===== src/rtl/spm_pkg.sv =====
// Shared types and sizing helpers for the spm sequencer.
// The FSM state encoding lives here so the sequencer and any future
// debug logic agree on the state values.
package spm_pkg;

    typedef enum logic [1:0] {
        IDLE  = 2'd0,
        CLEAR = 2'd1,
        RUN   = 2'd2,
        DONE  = 2'd3
    } spm_state_e;

    // Number of cycles spent in RUN: 2*SIZE product bits plus the spm pipeline latency.
    function automatic int spm_run_len(input int size, input int p_lat);
        return 2 * size + p_lat;
    endfunction

    // Width of the RUN counter; one spare code so the counter never wraps.
    function automatic int spm_cnt_width(input int size, input int p_lat);
        return $clog2(2 * size + p_lat + 1);
    endfunction

endpackage


===== src/rtl/spm_seq_ctrl_if.sv =====
// Bus-side handshake bundle of the spm sequencer: operand pair in,
// product out, plus the synchronous abort.
interface spm_seq_ctrl_if #(
    parameter int SIZE = 32
);
    logic              in_valid;
    logic              in_ready;
    logic [SIZE-1:0]   mc;
    logic [SIZE-1:0]   mp;
    logic              abort;
    logic              out_valid;
    logic              out_ready;
    logic [2*SIZE-1:0] prod;

    // The operand producer / product consumer side.
    modport master (
        output in_valid, mc, mp, abort, out_ready,
        input  in_ready, out_valid, prod
    );

    // The sequencer side.
    modport slave (
        input  in_valid, mc, mp, abort, out_ready,
        output in_ready, out_valid, prod
    );
endinterface


===== src/rtl/spm_ser_shift.sv =====
// Load/shift register that serialises the multiplier LSB-first onto the
// spm y input. Each shift moves the register right by one; the bit shifted
// in at the top is either the sign bit (so after SIZE shifts the output
// repeats the sign) or zero for unsigned operation.
module spm_ser_shift #(
    parameter int SIZE        = 32,
    parameter bit SIGN_REPEAT = 1'b1
) (
    input  logic            clk,
    input  logic            rst,
    input  logic            load_en,
    input  logic [SIZE-1:0] load_data,
    input  logic            shift_en,
    output logic            ser_bit
);

    logic [SIZE-1:0] y_q;
    logic [SIZE-1:0] y_d;
    logic            fill_bit;

    assign fill_bit = SIGN_REPEAT ? y_q[SIZE-1] : 1'b0;
    assign ser_bit  = y_q[0];

    // Next value: a load takes priority over a shift, otherwise hold.
    always_comb begin
        y_d = y_q;
        if (load_en) begin
            y_d = load_data;
        end else if (shift_en) begin
            y_d = {fill_bit, y_q[SIZE-1:1]};
        end
    end

    // Multiplier register, cleared by the asynchronous active-low reset.
    always_ff @(posedge clk or negedge rst) begin
        if (!rst) begin
            y_q <= '0;
        end else begin
            y_q <= y_d;
        end
    end

endmodule


===== src/rtl/spm_seq_ctrl.sv =====
// Sequencer for the serial-parallel multiplier. Accepts one operand pair,
// holds the multiplicand on spm_x, clears the csa array for one cycle,
// streams the multiplier LSB-first (sign-repeated in the upper half when
// signed) and deserialises the returned product bits into prod.
module spm_seq_ctrl
    import spm_pkg::*;
#(
    parameter int SIZE   = 32,
    parameter int P_LAT  = 1,
    parameter int SIGNED = 1
) (
    input  logic               clk,
    input  logic               rst,
    spm_seq_ctrl_if.slave      bus,
    output logic [SIZE-1:0]    spm_x,
    output logic               spm_y,
    output logic               spm_clr,
    input  logic               spm_p
);

    localparam int RUN_LEN = spm_run_len(SIZE, P_LAT);
    localparam int CNT_W   = spm_cnt_width(SIZE, P_LAT);

    localparam logic [CNT_W-1:0] CNT_LAST  = CNT_W'(RUN_LEN - 1);
    localparam logic [CNT_W-1:0] CNT_PLAT  = CNT_W'(P_LAT);
    localparam logic [CNT_W-1:0] CNT_YSTOP = CNT_W'(2 * SIZE);

    spm_state_e        state_q;
    spm_state_e        state_d;
    logic [CNT_W-1:0]  cnt_q;
    logic [CNT_W-1:0]  cnt_d;
    logic [SIZE-1:0]   x_q;
    logic [SIZE-1:0]   x_d;
    logic [2*SIZE-1:0] prod_q;
    logic [2*SIZE-1:0] prod_d;

    logic              load_y;
    logic              shift_y;
    logic              y_bit;

    // Multiplier serialiser; loaded on accept, shifted once per RUN cycle.
    spm_ser_shift #(
        .SIZE        (SIZE),
        .SIGN_REPEAT (SIGNED != 0)
    ) u_ser_shift (
        .clk       (clk),
        .rst       (rst),
        .load_en   (load_y),
        .load_data (bus.mp),
        .shift_en  (shift_y),
        .ser_bit   (y_bit)
    );

    // Next-state, counter, operand latch and product deserialiser.
    always_comb begin
        state_d = state_q;
        cnt_d   = cnt_q;
        x_d     = x_q;
        prod_d  = prod_q;
        load_y  = 1'b0;
        shift_y = 1'b0;
        unique case (state_q)
            IDLE: begin
                if (bus.in_valid) begin
                    x_d     = bus.mc;
                    load_y  = 1'b1;
                    state_d = CLEAR;
                end
            end
            CLEAR: begin
                cnt_d   = '0;
                state_d = bus.abort ? IDLE : RUN;
            end
            RUN: begin
                if (bus.abort) begin
                    state_d = IDLE;
                end else begin
                    shift_y = 1'b1;
                    if (cnt_q >= CNT_PLAT) begin
                        prod_d = {spm_p, prod_q[2*SIZE-1:1]};
                    end
                    if (cnt_q == CNT_LAST) begin
                        state_d = DONE;
                    end else begin
                        cnt_d = cnt_q + 1'b1;
                    end
                end
            end
            DONE: begin
                if (bus.out_ready) begin
                    state_d = IDLE;
                end
            end
            default: begin
                state_d = IDLE;
            end
        endcase
    end

    // State, counter, multiplicand and product registers.
    always_ff @(posedge clk or negedge rst) begin
        if (!rst) begin
            state_q <= IDLE;
            cnt_q   <= '0;
            x_q     <= '0;
            prod_q  <= '0;
        end else begin
            state_q <= state_d;
            cnt_q   <= cnt_d;
            x_q     <= x_d;
            prod_q  <= prod_d;
        end
    end

    // The csa array is held clear whenever it is not multiplying, and
    // also in the cycle an abort is seen so no stale partial sum survives.
    assign spm_clr       = (state_q != RUN) || bus.abort;
    assign spm_y         = (state_q == RUN) && (cnt_q < CNT_YSTOP) && y_bit;
    assign spm_x         = x_q;
    assign bus.in_ready  = (state_q == IDLE);
    assign bus.out_valid = (state_q == DONE);
    assign bus.prod      = prod_q;

endmodule

===== src/flat_wrapper.sv =====
// flat-port wrapper written by rule: the top's interface ports become plain ports
module spm_seq_ctrl_flat import spm_pkg::*;
#(
    parameter int SIZE   = 32,
    parameter int P_LAT  = 1,
    parameter int SIGNED = 1
)
  (clk, rst, spm_x, spm_y, spm_clr, spm_p, bus_in_valid, bus_mc, bus_mp, bus_abort, bus_out_ready, bus_in_ready, bus_out_valid, bus_prod);
  spm_seq_ctrl_if #(.SIZE(SIZE)) bus_i ();
  input  logic clk;
  input  logic rst;
  output logic [SIZE-1:0] spm_x;
  output logic spm_y;
  output logic spm_clr;
  input  logic spm_p;
  input wire logic [$bits(bus_i.in_valid)-1:0] bus_in_valid;
  input wire logic [$bits(bus_i.mc)-1:0] bus_mc;
  input wire logic [$bits(bus_i.mp)-1:0] bus_mp;
  input wire logic [$bits(bus_i.abort)-1:0] bus_abort;
  input wire logic [$bits(bus_i.out_ready)-1:0] bus_out_ready;
  output wire logic [$bits(bus_i.in_ready)-1:0] bus_in_ready;
  output wire logic [$bits(bus_i.out_valid)-1:0] bus_out_valid;
  output wire logic [$bits(bus_i.prod)-1:0] bus_prod;
  assign bus_i.in_valid = bus_in_valid;
  assign bus_i.mc = bus_mc;
  assign bus_i.mp = bus_mp;
  assign bus_i.abort = bus_abort;
  assign bus_i.out_ready = bus_out_ready;
  assign bus_in_ready = bus_i.in_ready;
  assign bus_out_valid = bus_i.out_valid;
  assign bus_prod = bus_i.prod;
  spm_seq_ctrl #(.SIZE(SIZE), .P_LAT(P_LAT), .SIGNED(SIGNED)) u_core (.clk(clk), .rst(rst), .bus(bus_i), .spm_x(spm_x), .spm_y(spm_y), .spm_clr(spm_clr), .spm_p(spm_p));
endmodule

===== config.mk =====
export PLATFORM = asap7
export DESIGN_NAME = spm_seq_ctrl_flat
export DESIGN_NICKNAME = d
export VERILOG_FILES = /design/src/rtl/spm_pkg.sv /design/src/rtl/spm_seq_ctrl_if.sv /design/src/rtl/spm_ser_shift.sv /design/src/rtl/spm_seq_ctrl.sv /design/src/flat_wrapper.sv
export SDC_FILE = /design/constraint.sdc
export NUM_CORES = 1
export LEC_CHECK = 0
export BUFFER_PORTS_ARGS = -buffer_cell BUFx2_ASAP7_75t_R
export CORE_AREA = 2 2 14.7 14.9
export CORNER = BC
export CTS_BUF_LIST = BUFx2_ASAP7_75t_R
export DETAILED_ROUTE_END_ITERATION = 8
export DIE_AREA = 0 0 16.7 16.9
export GPL_ROUTABILITY_DRIVEN = 0
export PLACE_DENSITY = 0.87
export SKIP_LAST_GASP = 1
export SLEW_MARGIN = 20
export SYNTH_ARGS = -nofsm -noshare
export SYNTH_HDL_FRONTEND = slang
export SYNTH_SLANG_ARGS = --single-unit

===== constraint.sdc =====
# times in ps, capacitances in fF
create_clock -name clk -period 389 [get_ports clk]
set_input_delay 58.35 -clock clk [delete_from_list [all_inputs] [get_ports clk]]
set_output_delay 58.35 -clock clk [all_outputs]
set_load 1 [all_outputs]

Word level (Yosys, flattened, before mapping):

Cells that the tools add are included.

* input port bits: 70
* word-level logic and storage cells: 45
* register bits: 137

* $lt $le $gt $ge: 2
* reduce and logical (&&, ||, !) cells: 10
* eq/ne operators: 10
* mux-type cells: 15
* bitwise operators: 1
* add/subtract/negate cells: 1

Operator list (number)
* $mux W32: 1
* $mux W31: 1
* $mux W7: 2
* $pmux W7 S2: 1
* $mux W2: 5
* $ne A2 B2 Y1 const B: 5
* $reduce_and A3 Y1: 3
* $pmux W2 S4: 1
* $add A7 B1 Y7 const B: 1
* $eq A7 B7 Y1 const B: 1
* $ge A7 B1 Y1 const B: 1
* $lt A7 B7 Y1 const B: 1
* $eq A2 B2 Y1 const B: 2
* $mux W1: 4
* $reduce_bool A2 Y1: 2
* $ne A3 B2 Y1 const B: 1
* $eq A2 B1 Y1 const B: 1
* $logic_and A1 B1 Y1: 2
* $logic_not A2 Y1: 1
* $reduce_and A2 Y1: 1
* $logic_or A1 B1 Y1: 1
* $not A1 Y1: 1

Longest topological paths before layout:

Gate-level depths: netlist of the first run.

* word-level depth: 4
* gate-level depth with buffers: 7

Modules after synthesis:

A second synthesis of the first run with hierarchy kept.

* cells, all modules: 659
* area, all modules: 97.496 µm²

By module, submodules not included
* spm_seq_ctrl: sequential area each 39.803 µm², cells an instance 486, area each 72.492 µm², times used 1
* spm_ser_shift: sequential area each 12.131 µm², cells an instance 173, area each 25.005 µm², times used 1

Least setup slack after synthesis of the first run:

OpenSTA, ideal clock, no wires.

* path type: register -> output
* start point: register u_core.state_q[1]
* end point: output spm_clr
* slack: 199.4 ps
* cell stages (with the launch flop): 6
* arrival: 131.2 ps
* buffers on the path: 2
* cell sequence: DFFASRHQNx1 -> INVx2 -> AND3x4 -> BUFx12f -> INVx5 -> BUFx12f

* cells in the longest elaborated chain, start to end: 2

RTL lines
* start: declaration: line spm_seq_ctrl.sv:28 `spm_state_e state_q;`
* start signal: assignment: line spm_seq_ctrl.sv:108 `state_q <= state_d;`
* $ne A2 B2 Y1: line spm_seq_ctrl.sv:117 `assign spm_clr = (state_q != RUN) || bus.abort;`
* $logic_or A1 B1 Y1: line spm_seq_ctrl.sv:117
* end: declaration: line flat_wrapper.sv:14 `output logic spm_clr;`

Every way passes these cells.

Worst setup path after layout of the first run:

* start point: register u_core.state_q[0]
* end point: output spm_clr

Same word-level chain as after synthesis.

==> results.md, run 1 <==
- Critical path class: flip-flop to output port
- Max clock buf depth: 2
- DR DRC count: 0
- Synthesized area per cell: around 0.15 µm²
- Cell Chain, Critical Path: AND3x4, INVx5, BUFx2
- Post-Route Skew: 5.221 ps
- Final hold vios: 0
- Core region area: 160.4 µm²
- R2R depth: 4
- Crit path launch type: flip-flop
- Die area: 282.2 µm²
- Post-Syn Area: 95.32 µm²
- IO Count: 170
- Critical Path Slowest Stage Cell: DFFASRHQNx1
- GRT Overall Usage: 8.288%
- Clock network power share: about 9.8%
- PortBufs: approximately 170
- TritonCTS clock tree: done
- Diodes inserted: 0
- Initial Util: 59.45%
- Clock root buffer: BUFx2
- Clk slew on worst S/H paths: 27 ps
- Hold crit path type: input port to flip-flop
- CP max FO: 27
- Post-synth top area share: 54.48%
- Largest net degree at the start of global routing: 72
- Fmax: between 3000 and 4000 MHz
- Post-cts resize count: 0
- Cell Rows: 47
- Fin crit share: 76.12%
- Gr ovfl total: 0
- Status: complete, no violations
- Final net count: 1006
- Vias in the first global route: around 6300
- Total setup buffers inserted after CTS: 0
- Crit. path cell count: 3
- H-tree Lvls: 4
- Distinct cell type count after synthesis: 35
- Fill cells: 799
- Count of pins over their slew limit: 0
- Max-Cap Viols: 0
- Vias after detailed routing: between 6000 and 7000
- Worst setup EP type: output port
- Top cells by area, synth: DFFASRHQNx1, AO21x1, OA21x2
- Final Critical Period: 296.1 ps
- Synth async-reset ratio: 100.0%
- M4 wire length: 243 µm
- Main synth FF type: DFFASRHQNx1
- Critical Path AT: roughly 240 ps
- Final ANT Viol Nets: 0
- Setup tns final: 0 ps
- Post-synthesis sequential area ratio: between 50% and 60%
- Die Ht: 16.90 µm
- Post-synthesis cell type with the largest combined area: DFFASRHQNx1
- Vias per inst: 6.654
- Logic pwr share: 52.7%
- Psw: 1.011 mW
- Worst skew pair latency: 58 ps
- Initial DRC Count: approximately 260
- Worst IR drop on VDD: 0.007291 V
- Worst rel slew slack: 34.30%
- Leakage: about 48 nW
- Final setup viols: 0
- Pin slew with the least headroom to its limit: 210.2 ps
- CTS sink cnt: 137
- Syn Inst Count: 651
- Final wirelength: just under 2000 µm
- Multi-input combinational cell area: 32.62 µm²
- Hold Buf Count CTS: 0
- Total power: approximately 2.7 mW
- DRT Pass-1 Iters: 4
- M2 Wirelength: 688 µm
- Synthesis-to-layout area growth: 20.30%
- Fin util: about 72%
- First-pass GRT wire length: 3096 µm
- Die X: around 17 µm
- Share of cells above drive strength 1: a little under two fifths
- Yosys warns: 1
- Pint: between 1.5 and 2 mW
- Crit-path max cell delay: 79 ps
- Top delay family on crit path: flip-flops
- #FFs+latches synth: around 140
- TritonCTS Buffers: 17
- Number of buffers and inverters on the critical path: 2
- Reg power frac: 37.5%
- M3 wire length: 908 µm
- Worst hold path depth: 2
- Required @ worst endpoint: 331 ps
- Avg WL per Cell: 1.886 µm
- Switching Fraction: 36.96%
- Register area: 51.93 µm²
- RSZ-0062 raised after global routing: no
- PD cells: approximately 24000 nW/µm²
- Detailed Place HPWL: ~1400 µm
## area by class of cell
cell class                 instances  area share (%)
clock buffer                      21           1.335
tie                              137           5.226
sequential                       137           45.29
timing repair buffer             177           11.47
multi-input combinational        333           28.44
tap                               94           2.390
inverter                         133           5.226
clock inverter                    11          0.6230
## worst paths after layout
path	start	to	slack [ps]
min in group asynchronous	rst	u_core.bus.prod[26]	11
setup / recovery	u_core.state_q[0]	spm_clr	93
setup reg to reg	u_core.state_q[0]	u_core.bus.prod[43]	123
max in group asynchronous	rst	u_core.u_ser_shift.y_q[25]	257
hold / removal	bus_mp[7]	u_core.u_ser_shift.y_q[7]	9
hold reg to reg	u_core.u_ser_shift.y_q[28]	u_core.u_ser_shift.y_q[28]	42
## sequential cells by signal (all words and copies together), names as in the netlist
signal and count:
u_core.spm_x 32, u_core.bus.prod 64, u_core.u_ser_shift.y_q 32, u_core.cnt_q 7, u_core.state_q 2
## power groups by stage
stage,combinational (mW),clock [mW],sequential [mW]
floorplan,1.21,0,1.02
global placement,1.43,0,1.04
detailed placement,1.44,0,1.04
CTS,1.45,0.272,1.03
global route,1.51,0.287,1.04
finish,1.44,0.268,1.03
## per-stage QoR
stage / area [µm²] / hold WS [ps] / worst slack [ps] / cells
6_report: 114.7 / 9.417 / 92.89 / 1043
5_1_grt: 114.7 / 3.713 / 84.27 / 1043
3_3_place_gp: 112.4 / 40.72 / 113.7 / 1011
4_1_cts: 114.7 / 6.592 / 96.67 / 1043
2_1_floorplan: 101.3 / 39.59 / 199.4 / 787
3_5_place_dp: 112.4 / 41.36 / 111.0 / 1011
## cells by family (layout without fill, tap and decap cells)
| kind of cell | Yosys count | in the layout | synth area share, % |
|---|---|---|---|
| compound gates | 234 | 234 | 24.17 |
| buf+inv | 180 | 342 | 11.26 |
| flops | 137 | 137 | 54.48 |
| simple gates | 98 | 98 | 9.881 |
| other cells | 1 | 137 | 0.04589 |
| xor+xnor | 1 | 1 | 0.1682 |
## layout by cell type (no fill, tap or decap), drive strengths merged, types with 8 or more instances in the layout
cell       synthesis  final
TIEHI              1    137
OA211             26     26
AND2              37     37
INV              133    144
AO21             129    129
OR4               26     26
OA21              63     63
NOR2              10     10
AND3               8      8
BUF               47    198
DFFASRHQN        137    137
## synth_stat cells, types with 2 or more instances
cell type / count
AND4x1: 5
AND3x1: 7
OAI21x1: 2
BUFx12f: 2
OA211x2: 26
INVx5: 2
BUFx4f: 8
AO221x1: 4
OA21x2: 63
OR4x1: 26
DFFASRHQNx1: 137
NAND2x2: 2
BUFx6f: 6
AO21x1: 112
BUFx2: 21
BUFx3: 10
AND2x2: 36
INVx1: 129
NAND2x1: 2
AOI21x1: 6
AO21x2: 17
AO32x1: 2
OR3x1: 5
NOR2x1: 10
## metal layers
metal  track usage [%]  share of wire (%)  vias to the layer above
M4               3.690                 12                      125
M2               18.28                 35                     3788
M7                   0                  0                        -
M3               15.44                 46                      458
M5               3.494                6.4                        0
M6                   0                  0                        0
M1                   -                  -                     2569
(Power assumes the default switching activity.)
==> run 2, diff against run 1 <==
--- a/config.mk
+++ b/config.mk
@@ -5,14 +5,15 @@
 export SDC_FILE = /design/constraint.sdc
 export NUM_CORES = 1
 export LEC_CHECK = 0
+export ABC_AREA = 1
 export BUFFER_PORTS_ARGS = -buffer_cell BUFx2_ASAP7_75t_R
-export CORE_AREA = 2 2 14.7 14.9
+export CORE_AREA = 2 2 15.2 15.4
 export CORNER = BC
 export CTS_BUF_LIST = BUFx2_ASAP7_75t_R
 export DETAILED_ROUTE_END_ITERATION = 8
-export DIE_AREA = 0 0 16.7 16.9
+export DIE_AREA = 0 0 17.2 17.4
 export GPL_ROUTABILITY_DRIVEN = 0
-export PLACE_DENSITY = 0.87
+export PLACE_DENSITY = 0.83
 export SKIP_LAST_GASP = 1
 export SLEW_MARGIN = 20
 export SYNTH_ARGS = -nofsm -noshare
==> constraint.sdc (replaced) <==
# times in ps, capacitances in fF
create_clock -name clk -period 275 [get_ports clk]
set_input_delay 41.25 -clock clk [delete_from_list [all_inputs] [get_ports clk]]
set_output_delay 41.25 -clock clk [all_outputs]
set_load 1 [all_outputs]
==> run 2 against run 1 <==
  * Critical path depth rose by 4
  * Cell area rose by 9.7%
  * Sequential cell count did not move
  * Non-clock buffer count up 109
  * Combinational power fell by 29%
  * Clock power grew 48%
  * Setup slack got worse by 69 ps
  * Critical path type is now flip-flop to flip-flop
  * Critical endpoint is now u_core.bus.prod[8]
==> results.md, run 2 <==
- Status: complete, no violations
- Count of pins over their slew limit: 0
- Gr ovfl total: 0
- Cell Chain, Critical Path: INVx3, NOR2x2, NAND2x2, AO21x2, BUFx24, NAND2x1, OAI21x1
- Final hold vios: 0
- Non-Filler Instances: 1149
- Largest net degree at the start of global routing: 97
- Fill cells: between 800 and 900
- #FFs+latches synth: 137
- Die Ht: 17.40 µm
- Worst skew pair latency: 60 ps
- Fin crit share: 91.45%
- M2 Wirelength: between 700 and 800 µm
- Setup crit start: u_core.state_q[0]
- CP endpoint: u_core.bus.prod[8]
- Diodes inserted: 0
- TritonCTS clock tree: done
- PD cells: roughly 20000 nW/µm²
- Max-Cap Viols: 0
- Die area: between 200 and 300 µm²
- Synthesized area per cell: between 0.15 and 0.2 µm²
- Initial Util: 55.93%
- Reg2Reg Setup Slack: 24 ps
- IO Count: 170
- Multi-input combinational cell area: ~35 µm²
- DR DRC count: 0
- Post-route cell area: between 100 and 150 µm²
- DRT Pass-1 Iters: 4
- GRT Overall Usage: 7.859%
- Cell count after placement: about 1000
- Cell Rows: slightly below 50
- Worst rel slew slack: 27.02%
- Most frequent cells in the layout: BUFx2, INVx1, DFFASRHQNx1, TIEHIx1, OAI21x1
- Vias per inst: 5.970
- Core region area: 173.6 µm²
- Avg WL per Cell: 1.730 µm
- Post-synthesis cell type with the largest combined area: DFFASRHQNx1
- Worst setup EP type: flip-flop
- Hold crit path type: input port to flip-flop
- DR top layer: M5
- Clock root buffer: BUFx2
- Synthesis-to-layout area growth: 29.56%
- Critical Path AT: 302 ps
- H-tree Lvls: 4
- Post-synth top cells: INVx1, DFFASRHQNx1, OAI21x1, NAND2x1, NOR2x1
- Syn Inst Count: 631
- Share of cells above drive strength 1: 33.21%
- PortBufs: 169
- Total power: 2.467 mW
- Critical Path Slowest Stage Cell: DFFASRHQNx1
- Worst IR drop on VDD: 0.007825 V
- M3 wire length: 956 µm
- Detailed Place HPWL: 1405 µm
- Hold slack: 4.017 ps
- Fmax: approximately 4000 MHz
- Max clock buf depth: 2
- Post-synth top area share: roughly 53%
- Commonest non-fill, non-tap cell in the layout: BUFx2
- CP max FO: 54
- Clk slew on worst S/H paths: 29 ps
- Main synth FF type: DFFASRHQNx1
- First-pass GRT wire length: 3093 µm
- Synth async-reset ratio: 100.0%
- Post-Syn Area: a little under 100 µm²
- Crit-path max cell delay: 66 ps
- Final ANT Viol Nets: 0
- CTS sink cnt: ~140
- Die X: between 15 and 20 µm
- Critical R2R Launch: u_core.state_q[0]
- TritonCTS Buffers: 17
- Crit path launch type: flip-flop
- Critical path class: flip-flop to flip-flop
- Final net count: 1108
- Max reg flops: 64
- RSZ-0062 raised after global routing: no
- Leakage: 58.30 nW
- Required @ worst endpoint: 326 ps
- Initial DRC Count: 199
- Most frequent cell after synthesis: INVx1
- R2r endpoint: u_core.bus.prod[8]
- Vias in the first global route: 6124
- Pin slew with the least headroom to its limit: roughly 230 ps
- Post-synthesis sequential area ratio: 53.48%
- Post-Route Skew: 5.935 ps
- Final setup viols: 0
- Register area: slightly above 50 µm²
- Vias after detailed routing: 6859
- Top cells by area, synth: DFFASRHQNx1, OAI21x1, INVx1
- Final Critical Period: between 200 and 300 ps
- Distinct cell type count after synthesis: 26
- Post-DP Area: 115.5 µm²
- Final wirelength: between 1500 and 2000 µm
- R2R depth: 7
- Setup tns final: 0 ps
- M4 wire length: 212 µm
- Yosys warns: 1
## run 2: changes by cell type in the layout (fill, tap and decap cells not counted), sizes merged, moves of 5 or more
cell and change:
AOI22 +28, NAND2 +74, AND2 -33, NOR2 +38, INV +10, OR3 -5, OAI21 +103, OR4 -26
BUF +106, OA21 -62, AO21 -93, OA211 -26
## run 2: worst min path at each step
stage	cells after the start	endpoint	startpoint
after floorplan	0	u_core.bus.prod[0]	rst
after global placement	1	u_core.bus.prod[46]	u_core.bus.prod[47]
after detailed placement	1	u_core.bus.prod[12]	u_core.bus.prod[13]
after CTS	3	u_core.spm_x[7]	bus_mc[7]
after global routing	4	u_core.u_ser_shift.y_q[6]	bus_mp[6]
final	4	u_core.u_ser_shift.y_q[29]	bus_mp[29]
## run 2: logic make-up after synthesis
group           share of synthesized area [%]
flops                                   53.48
buf+inv                                 10.83
compound gates                          21.38
other cells                           0.04505
simple gates                            14.26
## run 2: per-layer routing
| layer | vias to the layer above | global-route usage (%) |
|---|---|---|
| M5 | 0 | 3.117 |
| M2 | 3648 | 16.80 |
| M6 | 0 | 0 |
| M1 | 2628 | - |
| M3 | 456 | 15.14 |
| M4 | 127 | 3.664 |
| M7 | - | 0 |
## run 2: area by class of cell
class                   instances  share of cell area [%]
multi-input cells             319                   27.52
clock inverters                14                  0.8112
flip-flops and latches        137                   41.28
clock buffers                  18                   1.043
tie cells                     137                   4.763
well taps                      98                   2.271
repair buffers                286                   17.42
inverters                     140                   4.890
## run 2: power breakdown
part / leakage (nW) / internal, mW / switching [mW]
logic: 42.1 / 0.445 / 0.580
registers: 14.7 / 0.871 / 0.173
clock network: 1.47 / 0.113 / 0.284
total: 58.3 / 1.43 / 1.04
## run 2: worst max-delay path: cells and delay by family, from the launching register on
kind / cells / cell delay [ps]
simple gates: 3 / 63
compound gates: 2 / 39
flops: 1 / 66
buf+inv: 2 / 35
## run 2: what timing repair did
| item | 4_1_cts | 5_1_grt |
|---|---|---|
| gates resized for setup | 0 | 0 |
| setup buffers | 0 | 0 |
| hold buffers | 66 | 43 |
| hold endpoints to repair | 101 | 49 |
## run 2: metrics by stage
stage / setup slack (ps) / util, %
after floorplan: 87.60 / -
after global placement: 60.48 / 66.55
after detailed placement: 58.00 / 66.55
after CTS: 34.88 / 70.66
after global routing: 26.72 / 72.47
final: 23.51 / 72.47
==> run 3, diff against run 2 <==
--- a/config.mk
+++ b/config.mk
@@ -7,13 +7,13 @@
 export LEC_CHECK = 0
 export ABC_AREA = 1
 export BUFFER_PORTS_ARGS = -buffer_cell BUFx2_ASAP7_75t_R
-export CORE_AREA = 2 2 15.2 15.4
+export CORE_AREA = 2 2 15.3 15.5
 export CORNER = BC
 export CTS_BUF_LIST = BUFx2_ASAP7_75t_R
 export DETAILED_ROUTE_END_ITERATION = 8
-export DIE_AREA = 0 0 17.2 17.4
+export DIE_AREA = 0 0 17.3 17.5
 export GPL_ROUTABILITY_DRIVEN = 0
-export PLACE_DENSITY = 0.83
+export PLACE_DENSITY = 0.82
 export SKIP_LAST_GASP = 1
 export SLEW_MARGIN = 20
 export SYNTH_ARGS = -nofsm -noshare
==> run 3 against run 2 <==
  * Routed wire length decreased by 1.1%
  * Maximum frequency increased by 5.4%
  * Cell area decreased by 0.16%
  * Clock power about the same
  * Highest routed layer unchanged
==> results.md, run 3 (same netlist as run 2, synthesis figures left out) <==
- Status: complete, no violations
- Number of buffers and inverters on the critical path: 2
- Post-DP Area: 115.4 µm²
- Cell Chain, Critical Path: INVx3, NOR2x2, AND3x1, BUFx2
- DRT Pass-1 Iters: 3
- Gr ovfl total: 0
- RSZ-0062 raised after global routing: no
- TritonCTS clock tree: done
- Synthesis-to-layout area growth: 29.35%
- Worst skew pair latency: around 60 ps
- Critical Path Slowest Stage Cell: DFFASRHQNx1
- Critical path class: flip-flop to output port
- Die area: 302.8 µm²
- Fmax: 4192 MHz
- M3 wire length: 946 µm
- Clock root buffer: BUFx2
- Core region area: 175.0 µm²
- Hold crit path type: input port to async pin
- H-tree Lvls: 4
- M4 wire length: 220 µm
- Final setup viols: 0
- Setup tns final: 0 ps
- Die Ht: ~18 µm
- Fin crit share: 86.74%
- M2 Wirelength: between 600 and 700 µm
- Worst rel slew slack: 48.62%
- Avg WL per Cell: 1.705 µm
- Diodes inserted: 0
- Required @ worst endpoint: roughly 230 ps
- Commonest non-fill, non-tap cell in the layout: BUFx2
- CP max FO: 8
- IO Count: 170
- PD cells: 19460 nW/µm²
- Max reg flops: 64
- First-pass GRT wire length: 3040 µm
- Detailed Place HPWL: around 1400 µm
- Clk slew on worst S/H paths: 29 ps
- Hold Buf Count CTS: 64
- Max-Cap Viols: 0
- Vias per inst: 5.958
- Vias in the first global route: 6165
- PortBufs: ~170
- Crit-path max cell delay: roughly 66 ps
- Final wirelength: 1966 µm
- Die X: ~17 µm
- Most frequent cells in the layout: BUFx2, INVx1, DFFASRHQNx1, TIEHIx1, OAI21x1
- Crit path launch type: flip-flop
- Multi-input combinational cell area: about 35 µm²
- Final net count: 1113
- Worst IR drop on VDD: 0.008140 V
- Post-route cell area: 125.6 µm²
- Fill cells: 906
- Post-Route Skew: 6.681 ps
- Initial Util: a little under three fifths
- TritonCTS Buffers: 17
- Pin slew with the least headroom to its limit: ~160 ps
- Worst setup EP type: output port
- GRT Overall Usage: under 10%
- Total setup buffers inserted after CTS: 0
- Critical Path AT: 197 ps
- Post-cts resize count: 0
- Final hold vios: 0
- Count of pins over their slew limit: 0
- Final ANT Viol Nets: 0
- Top delay family on crit path: flip-flops
- Vias after detailed routing: 6869
- DR DRC count: 0
- Final Critical Period: 238.5 ps
- Leakage: 57.28 nW
- Register area: between 50 and 60 µm²
- Largest net degree at the start of global routing: 55
- Share of cells above drive strength 1: 33.46%
- Cell Rows: between 40 and 50
- Max clock buf depth: 2
- CTS sink cnt: 137
- Initial DRC Count: 187
==> run 3: power by group <==
group | total, mW | switching [mW] | internal, mW
clock | 0.398 | 0.284 | 0.113
combinational | 1.00 | 0.577 | 0.427
sequential | 1.04 | 0.172 | 0.871
==> run 3: layer usage <==
| metal | up-vias | GRT usage [%] | share of wire (%) |
|---|---|---|---|
| M1 | 2637 | - | - |
| M2 | 3681 | 16.42 | 35 |
| M3 | 441 | 14.99 | 48 |
| M4 | 110 | 3.637 | 11 |
| M5 | 0 | 2.530 | 5.5 |
| M6 | 0 | 0 | 0 |
| M7 | - | 0 | 0 |
==> run 3: layout make-up <==
cell class	count	area share, %
flip-flops and latches	137	41.35
multi-input cells	319	27.57
repair buffers	291	17.30
inverters	140	4.898
tie cells	137	4.771
well taps	98	2.275
clock buffers	18	1.045
clock inverters	13	0.8009
==> run 3: worst paths after layout <==
check	slack (ps)	start	endpoint	cells after the start
worst min-delay path	0.8	rst	u_core.bus.prod[36]	2
min in group clk	4	bus_mp[0]	u_core.u_ser_shift.y_q[0]	4
worst max register to register	42	u_core.state_q[0]	u_core.bus.prod[63]	7
worst min register to register	31	u_core.bus.prod[11]	u_core.bus.prod[10]	1
worst max-delay path	36	u_core.state_q[0]	spm_y	4
max in group asynchronous	173	rst	u_core.cnt_q[2]	3
==> run 3: through the flow <==
stage	utilization, %	worst slack, ps	total power [mW]	hold slack [ps]	std cells
final	71.76	36.47	2.444	0.8066	1153
after global routing	71.76	24.24	2.534	-0.3501	1153
after CTS	69.93	35.88	2.436	0.8055	1109
after detailed placement	65.94	54.92	2.030	37.67	1014
after global placement	65.94	58.13	2.017	37.18	1014
after floorplan	-	87.60	1.842	24.35	767
